$ cat config.mk
export PLATFORM = ihp-sg13g2
export DESIGN_NAME = encoder_level
export DESIGN_NICKNAME = d
export VERILOG_FILES = /design/src/rtl/rgb_mixer_pkg.sv /design/src/rtl/debounce_sync.sv /design/src/rtl/encoder_level.sv
export SDC_FILE = /design/constraint.sdc
export NUM_CORES = 1
export LEC_CHECK = 0
export BUFFER_PORTS_ARGS = -buffer_cell sg13g2_buf_4
export CORE_MARGIN = 20
export CORE_UTILIZATION = 25
export CTS_BUF_LIST = sg13g2_buf_4 sg13g2_buf_8 sg13g2_buf_16
export CTS_CLUSTER_DIAMETER = 30
export DETAILED_ROUTE_END_ITERATION = 8
export SLEW_MARGIN = 0
export SYNTH_ARGS = -nofsm -noshare
export SYNTH_HDL_FRONTEND = slang
export SYNTH_SLANG_ARGS = --single-unit
export TNS_END_PERCENT = 10
$ cat constraint.sdc
create_clock -name clk -period 4.1 [get_ports clk]
set_clock_uncertainty 0.1 [all_clocks]
set_input_delay 0 -clock clk [delete_from_list [all_inputs] [get_ports clk]]
set_output_delay 0 -clock clk [all_outputs]
set_load 0.1 [all_outputs]
$ cat src/rtl/rgb_mixer_pkg.sv
// Shared definitions for the RGB mixer: quadrature pin states, decoded
// transition directions and the detent size of the rotary encoders.
package rgb_mixer_pkg;

  typedef enum logic [1:0] {
    AB_00 = 2'b00,
    AB_01 = 2'b01,
    AB_10 = 2'b10,
    AB_11 = 2'b11
  } ab_state_t;

  typedef enum logic [1:0] {
    DIR_NONE = 2'd0,
    DIR_CW   = 2'd1,
    DIR_CCW  = 2'd2,
    DIR_ERR  = 2'd3
  } dir_t;

  localparam int unsigned QUARTERS_PER_DETENT = 4;

  // Gray-code walk 00->01->11->10->00 is clockwise; a double-bit change
  // cannot be attributed to either direction.
  function automatic dir_t decode_dir(input ab_state_t prev, input ab_state_t cur);
    logic [1:0] diff;
    ab_state_t  cw_next;
    dir_t       dir;
    diff = prev ^ cur;
    case (prev)
      AB_00:   cw_next = AB_01;
      AB_01:   cw_next = AB_11;
      AB_11:   cw_next = AB_10;
      default: cw_next = AB_00;
    endcase
    if (diff == 2'b00) begin
      dir = DIR_NONE;
    end else if (diff == 2'b11) begin
      dir = DIR_ERR;
    end else if (cur == cw_next) begin
      dir = DIR_CW;
    end else begin
      dir = DIR_CCW;
    end
    return dir;
  endfunction

endpackage

$ cat src/rtl/debounce_sync.sv
// Two-flop synchroniser plus debounce filter for one idle-high encoder pin.
module debounce_sync #(
  parameter int unsigned DEBOUNCE_CYCLES = 16
) (
  input  logic clk,
  input  logic rst_n,
  input  logic pin,
  output logic deb
);

  localparam int unsigned CNT_W = (DEBOUNCE_CYCLES > 2) ? $clog2(DEBOUNCE_CYCLES) : 1;
  localparam logic [CNT_W-1:0] CNT_LAST = CNT_W'(DEBOUNCE_CYCLES - 1);

  logic             sync1;
  logic             sync2;
  logic [CNT_W-1:0] cnt;

  always_ff @(posedge clk or negedge rst_n) begin
    if (!rst_n) begin
      sync1 <= 1'b1;
      sync2 <= 1'b1;
      deb   <= 1'b1;
      cnt   <= '0;
    end else begin
      sync1 <= pin;
      sync2 <= sync1;
      // accept the new value on the DEBOUNCE_CYCLES-th consecutive differing sample
      if (sync2 == deb) begin
        cnt <= '0;
      end else if (cnt == CNT_LAST) begin
        deb <= sync2;
        cnt <= '0;
      end else begin
        cnt <= cnt + CNT_W'(1);
      end
    end
  end

endmodule

$ cat src/rtl/encoder_level.sv
// Quadrature rotary encoder to PWM brightness level: debounced x4 decode,
// one level step per detent, with saturating or wrapping arithmetic.
module encoder_level
  import rgb_mixer_pkg::*;
#(
  parameter int unsigned WIDTH           = 8,
  parameter int unsigned DEBOUNCE_CYCLES = 16,
  parameter int unsigned STEP            = 1,
  parameter int unsigned SATURATE        = 1,
  parameter int unsigned RESET_LEVEL     = 0
) (
  input  logic             clk,
  input  logic             rst_n,
  input  logic             enc_a,
  input  logic             enc_b,
  input  logic             clear,
  output logic [WIDTH-1:0] level,
  output logic             step_up,
  output logic             step_dn,
  output logic             err
);

  localparam int Q_LIMIT = int'(QUARTERS_PER_DETENT) - 1;
  localparam logic signed [2:0] Q_TOP  = 3'(Q_LIMIT);
  localparam logic signed [2:0] Q_BOT  = 3'(-Q_LIMIT);
  localparam logic [WIDTH-1:0]  LVL_RST = WIDTH'(RESET_LEVEL);
  localparam logic [WIDTH:0]    STEP_W  = (WIDTH+1)'(STEP);

  logic                deb_a;
  logic                deb_b;
  ab_state_t           ab;
  ab_state_t           prev_ab;
  dir_t                dir;
  logic signed [2:0]   q;
  logic signed [2:0]   q_next;
  logic [WIDTH-1:0]    level_next;
  logic [WIDTH-1:0]    level_inc;
  logic [WIDTH-1:0]    level_dec;
  logic [WIDTH:0]      sum_up;
  logic [WIDTH:0]      diff_dn;
  logic                up_next;
  logic                dn_next;
  logic                err_next;

  debounce_sync #(.DEBOUNCE_CYCLES(DEBOUNCE_CYCLES)) u_deb_a (
    .clk   (clk),
    .rst_n (rst_n),
    .pin   (enc_a),
    .deb   (deb_a)
  );

  debounce_sync #(.DEBOUNCE_CYCLES(DEBOUNCE_CYCLES)) u_deb_b (
    .clk   (clk),
    .rst_n (rst_n),
    .pin   (enc_b),
    .deb   (deb_b)
  );

  assign ab  = ab_state_t'({deb_a, deb_b});
  assign dir = decode_dir(prev_ab, ab);

  // One extra bit exposes carry/borrow for the clamp decision.
  assign sum_up  = {1'b0, level} + STEP_W;
  assign diff_dn = {1'b0, level} - STEP_W;

  always_comb begin
    level_inc = sum_up[WIDTH-1:0];
    level_dec = diff_dn[WIDTH-1:0];
    if (SATURATE != 0) begin
      if (sum_up[WIDTH])  level_inc = '1;
      if (diff_dn[WIDTH]) level_dec = '0;
    end
  end

  always_comb begin
    level_next = level;
    q_next     = q;
    up_next    = 1'b0;
    dn_next    = 1'b0;
    err_next   = (dir == DIR_ERR);
    case (dir)
      DIR_CW: begin
        if (q == Q_TOP) begin
          q_next     = '0;
          level_next = level_inc;
          up_next    = 1'b1;
        end else begin
          q_next = q + 3'sd1;
        end
      end
      DIR_CCW: begin
        if (q == Q_BOT) begin
          q_next     = '0;
          level_next = level_dec;
          dn_next    = 1'b1;
        end else begin
          q_next = q - 3'sd1;
        end
      end
      default: ;
    endcase
    if (clear) begin
      level_next = LVL_RST;
      q_next     = '0;
      up_next    = 1'b0;
      dn_next    = 1'b0;
    end
  end

  always_ff @(posedge clk or negedge rst_n) begin
    if (!rst_n) begin
      prev_ab <= AB_11;
      q       <= '0;
      level   <= LVL_RST;
      step_up <= 1'b0;
      step_dn <= 1'b0;
      err     <= 1'b0;
    end else begin
      prev_ab <= ab;
      q       <= q_next;
      level   <= level_next;
      step_up <= up_next;
      step_dn <= dn_next;
      err     <= err_next;
    end
  end

  a_one_step_dir: assert property (@(posedge clk) disable iff (!rst_n) !(step_up && step_dn));

endmodule

* Word level (Yosys, flattened, before mapping)
Cells that the tools add are included.
** Storage, ports and cells
- Output and inout bits :: 11
- Bits in read-only memories :: 0
- Bits in latches :: 0
- Bits of input ports :: 5
- Memories :: 0
- Register bits after elaboration :: 30
- Bits in writable memories :: 0
** Cells by class
- Bitwise logic cells :: 3
- Muxes and demuxes :: 24
- Reduce and logical (&&, ||, !) cells :: 6
- Shift operators :: 0
- Add/subtract/negate cells :: 6
- Div/mod/pow operators :: 0
- Multiply operators :: 0
- $lt $le $gt $ge :: 0
- Eq/ne operators :: 15
** Operators with widths (count)
- $mux W8 :: 5
- $mux W4 :: 4
- $pmux W8 S2 :: 1
- $add A8 B1 Y9 const B :: 1
- $mux W3 :: 3
- $sub A8 B1 Y9 const B :: 1
- $add A4 B1 Y4 const B :: 2
- $eq A2 B2 Y1 const B :: 4
- $eq A4 B4 Y1 const B :: 2
- $eq A3 B3 Y1 const B :: 2
- $mux W1 :: 6
- $mux W2 :: 3
- $ne A3 B3 Y1 const B :: 2
- $pmux W2 S3 :: 1
- $pmux W3 S2 :: 1
- $eq A2 B1 Y1 const B :: 2
- $logic_not A2 Y1 :: 2
- $reduce_and A2 Y1 :: 2
- $add A3 B2 Y3 const B :: 1
- $reduce_and A3 Y1 :: 1
- $reduce_bool A3 Y1 :: 1
- $sub A3 B2 Y3 const B :: 1
- $eq A1 B1 Y1 :: 2
- $eq A2 B2 Y1 :: 1
- 2 further kinds :: 3

* Depth between registers and ports, before layout
- Depth in word-level cells :: 9
- Mapped depth :: 6
- Gate-level depth less buffers :: 5

* Modules after synthesis
From an unflattened synthesis, not the netlist that was laid out.
** Unflattened totals
- Cells, all modules :: 169
- Area, all modules :: 2868.4 um2
** Modules (own cells, without submodules)
- encoder_level :: cells each 127, area each 1895.9 um2, instances 1
- debounce_sync :: cells each 21, area each 486.3 um2, instances 2

* Worst setup path before layout
No wires, ideal clock.
- Path kind :: register to register
- Start :: reg level[1]
- End :: reg level[6]
- Cell stages (with the launch flop) :: 7
- Data required time :: 3874 ps
- Data arrival time :: 1325 ps
- Path slack :: 2548 ps
- Period minus slack after synthesis :: 1552 ps
- Path buffers :: 1
- Path through :: dfrbpq_1 buf_8 or4_1 nor4_1 a22oi_1 or3_1 a21oi_1
** Between the ends
- Word-level cells in the longest chain between the ends :: 5
** Ends and longest elaborated chain
- start: declaration :: line encoder_level.sv:17 : output logic [WIDTH-1:0] level,
- start signal: assignment :: line encoder_level.sv:121 : level <= level_next;
- $sub A8 B1 Y9 or $add A8 B1 Y9 (tied branches) :: line encoder_level.sv:64, encoder_level.sv:63
- $mux W8 (on tied branches) :: line encoder_level.sv:71, encoder_level.sv:70
- $mux W8 (on tied branches) :: line encoder_level.sv:92, encoder_level.sv:83
- $pmux W8 S2 (*) :: line encoder_level.sv:81 : case (dir)
- $mux W8 (*) :: line encoder_level.sv:102 : if (clear) begin
Mark *: on every way between the ends. The rest lies on a longest branch, timed or not. The select of a mux whose other input is x is not followed.
A chain may end at the register's enable or synchronous reset.

* Final worst setup path
- Start :: reg u_deb_b.deb
- End :: reg level[6]
** Between the ends
- Word-level cells in the longest chain between the ends :: 7
** Ends and longest elaborated chain
- start: declaration :: line debounce_sync.sv:8 : output logic deb
- start signal: assignment :: line debounce_sync.sv:31 : deb <= sync2;
- $eq A2 B2 Y1 or $xor A2 B2 Y2 (tied branches) :: line rgb_mixer_pkg.sv:38, rgb_mixer_pkg.sv:27
- $mux W2 or $eq A2 B2 Y1 (tied branches) :: line rgb_mixer_pkg.sv:38, rgb_mixer_pkg.sv:36
- $mux W2 :: line rgb_mixer_pkg.sv:36 : end else if (diff == 2'b11) begin
- $mux W2 (*) :: line rgb_mixer_pkg.sv:34 : if (diff == 2'b00) begin
- $eq A2 B2 Y1 or $eq A2 B1 Y1 (tied branches) :: line encoder_level.sv:81
- $ne A3 B3 Y1 (no line) (tied with other cells)
- $reduce_and A3 Y1 (no line) or $mux W8 (tied branches)
Mark *: on every way between the ends. The rest lies on a longest branch, timed or not.

==> flow_summary.json <==
{
  "outcome": "finished, final reports clean",
  "slew_headroom_pct": 86.2,
  "synth_seq_cells": 30,
  "top_layer_used": "Metal4",
  "root_buffer": "buf_4",
  "p_comb_share_pct": 5.7,
  "fin_util_pct": 30.2,
  "gp_congestion": 0.479,
  "start_util_pct": 26.4,
  "port_buffers": 15,
  "hold_path.class": "flip-flop to flip-flop",
  "p_seq_share_pct": 68.9,
  "avgSynthCellArea_um2": 16.8,
  "antenna_found_initial": 0,
  "route.detailed.drc": 0,
  "hold_viol": 0,
  "clk_latency_ns": 0.22,
  "ctsResizeCount": 0,
  "cellLeakagePower_nw": 496,
  "min_period_ns": 1.46,
  "finalCritPeriodShare_pct": 35.7,
  "grt_start_max_net_pins": 9,
  "ys_types": 28,
  "netlist_area_um2": 2900,
  "place_area_um2": 3110,
  "syn_inst": 173,
  "grt_pass1_wl_um": 7660,
  "slew_viol_final": 0,
  "clock.fmax_mhz": 683,
  "post_drt_wl_per_cell_um": 22.7,
  "cts_max_path_buffers": 2,
  "synth_top_area_share_pct": 50.7,
  "tritoncts": "done",
  "ys_warn_count": 1,
  "drt_iter0_drc": 52,
  "wirelength_um": 4680,
  "swShare_pct": 15.9,
  "p_switching_w": 0.0000943,
  "maxCapViolations": 0,
  "htree_levels": 3,
  "rsz0062_at_grt": "no",
  "die_h_um": 148,
  "nets": 211,
  "dieArea_um2": 21800,
  "synthFlopType": "dfrbpq_1",
  "grt_util_all_layers_pct": 3.12,
  "cts_buffers": 9,
  "wl_metal2_um": 2430,
  "cp.required_ns": 4.09,
  "dp_cells": 191,
  "power_density_nw_per_um2": 179,
  "taps": 0,
  "core_area_um2": 11000,
  "arrival_ns": 1.45,
  "fin_area_um2": 3310,
  "num_rows": 27,
  "peakVddDrop_mv": 1.13,
  "crit_path_end_kind": "flip-flop",
  "metal3_length_um": 2200,
  "path_max_fanout": 7,
  "multiInputGateArea_um2": 1310,
  "syn_to_final_growth_pct": 14.2,
  "synth_seq_area_share_pct": 50.7,
  "routed_via_density": 6.33,
  "clk_pin_slew_ns": 0.04,
  "fanout_violations": 0,
  "clkPwrFrac_pct": 25.5,
  "synth_nets": 178,
  "internal-power_w": 0.000498,
  "total_power_w": 0.000593,
  "grt_pass1_vias": 1298,
  "detail-route-antenna-nets": 0,
  "dr_wl_metal4_um": 55,
  "finalNonFillerCells": 206,
  "die_w_um": 148,
  "cp-start-kind": "flip-flop",
  "cts_sinks": 30,
  "drtPass1Iterations": 4,
  "setup_violations": 0,
  "drive_above_1_share_pct": 12.1,
  "fillers": 721,
  "seq_area_um2": 1470,
  "dp_hpwl_um": 3480,
  "grt_overflow": 0,
  "antenna_cells": 0,
  "synth.largest_area_cell": "dfrbpq_1",
  "setup_tns_ns": 0,
  "io_pins": 16,
  "crit_type": "flip-flop to flip-flop",
  "dr_total_vias": 1304,
  "tightest_slew_ns": 0.347,
  "synthTopCellsByArea": "dfrbpq_1, nor2_1, o21ai_1, xnor2_1, a21oi_1"
}
[Yosys cell counts (2+ instances only)]
cell and instances:
dfrbpq_1 30, nor2_1 24, o21ai_1 16, a21oi_1 12
xnor2_1 10, nand3_1 8, nor3_1 8, xor2_1 7
and2_1 6, inv_1 6, nand2_1 5, nand4_1 5
nor2b_1 5, a22oi_1 4, nor4_1 4, buf_1 3
nand3b_1 3, and3_1 2, buf_2 2, buf_4 2
mux2_1 2, or2_1 2, or4_1 2
[logic make-up after synthesis]
group / after synthesis / share of synthesized area, %
simple gates: 76 / 23.8
compound gates: 33 / 10.8
mux: 3 / 1.94
flops: 30 / 50.7
xor+xnor: 17 / 8.51
buf+inv: 14 / 4.32
[critical path, cell delays in order (launching register included)]
cell and delay [ns]:
dfrbpq_1 0.26, xor2_1 0.29, nand4_1 0.26, and2_1 0.19
or3_1 0.17, a21oi_1 0.07
[state kept, by name (all words and copies together), names as in the netlist]
signal / cells
u_deb_b.sync1: 1
u_deb_a.deb: 1
u_deb_a.sync1: 1
level: 8
u_deb_b.cnt: 4
q: 3
step_up: 1
u_deb_a.sync2: 1
step_dn: 1
prev_ab: 2
u_deb_b.deb: 1
u_deb_a.cnt: 4
err: 1
u_deb_b.sync2: 1
[layer usage]
metal / up-vias / GRT usage, %
Metal1: 694 / -
Metal2: 596 / 7.70
Metal3: 14 / 5.11
Metal4: 0 / 0
Metal5: - / 0
[cell type report]
class / instances / share of cell area [%]
clock inverters: 2 / 0.329
clock buffers: 9 / 3.94
multi-input cells: 129 / 39.4
inverters: 6 / 0.986
repair buffers: 30 / 11.0
flip-flops and latches: 30 / 44.4
[repair_timing]
action	4_1_cts	5_1_grt
hold buffers	4	0
setup buffers	0	0
hold endpoints to repair	13	0
[power groups by stage]
stage	clock network [W]	registers (W)	logic (W)
after global routing	0.000167	0.000409	0.0000366
after global placement	0	0.000412	0.0000314
after CTS	0.000157	0.000408	0.0000341
final	0.000151	0.000408	0.0000336
after detailed placement	0	0.000413	0.0000315
after floorplan	0	0.000417	0.0000157
[final timing paths]
path	start	endpoint	slack, ns	depth (start not counted)
min	u_deb_b.sync1$_DFF_PN1_	u_deb_b.sync2$_DFF_PN1_	0.09	0
min in group asynchronous	rst_n	u_deb_a.sync1$_DFF_PN1_	0.25	2
max reg2reg	u_deb_b.deb$_DFFE_PN1P_	level[6]$_DFFE_PN0P_	2.64	5
max	u_deb_b.deb$_DFFE_PN1P_	level[6]$_DFFE_PN0P_	2.64	5
min reg2reg	u_deb_b.sync1$_DFF_PN1_	u_deb_b.sync2$_DFF_PN1_	0.09	0
max in group asynchronous	rst_n	step_dn$_DFF_PN0_	2.98	5
[metrics by stage]
stage | worst slack (ns) | hold WS, ns
after CTS | 2.65 | 0.0951
final | 2.64 | 0.0939
after global routing | 2.53 | 0.0990
after floorplan | 2.55 | -0.0492
after global placement | 2.68 | 0.0229
after detailed placement | 2.68 | 0.0233
[layout by cell type, fill, tap and decap left out]
cell type and instances:
and3_1 2, and2_1 6, o21ai_1 16, or2_1 2, a221oi_1 1, xor2_1 7, inv_1 8, nor3_1 8
buf_4 24, nor2b_1 5, dlygate4sd3_1 4, a22oi_1 4, and4_1 1, mux2_1 2, or4_1 2, nor4_1 4
nor2_1 24, a21oi_1 12, buf_1 11, nand3b_1 3, nand3_1 8, nand2_1 5, mux2_2 1, or3_1 1
nand4_1 5, dfrbpq_1 30, xnor2_1 10
Note: power is estimated with default switching activity, not from simulation.
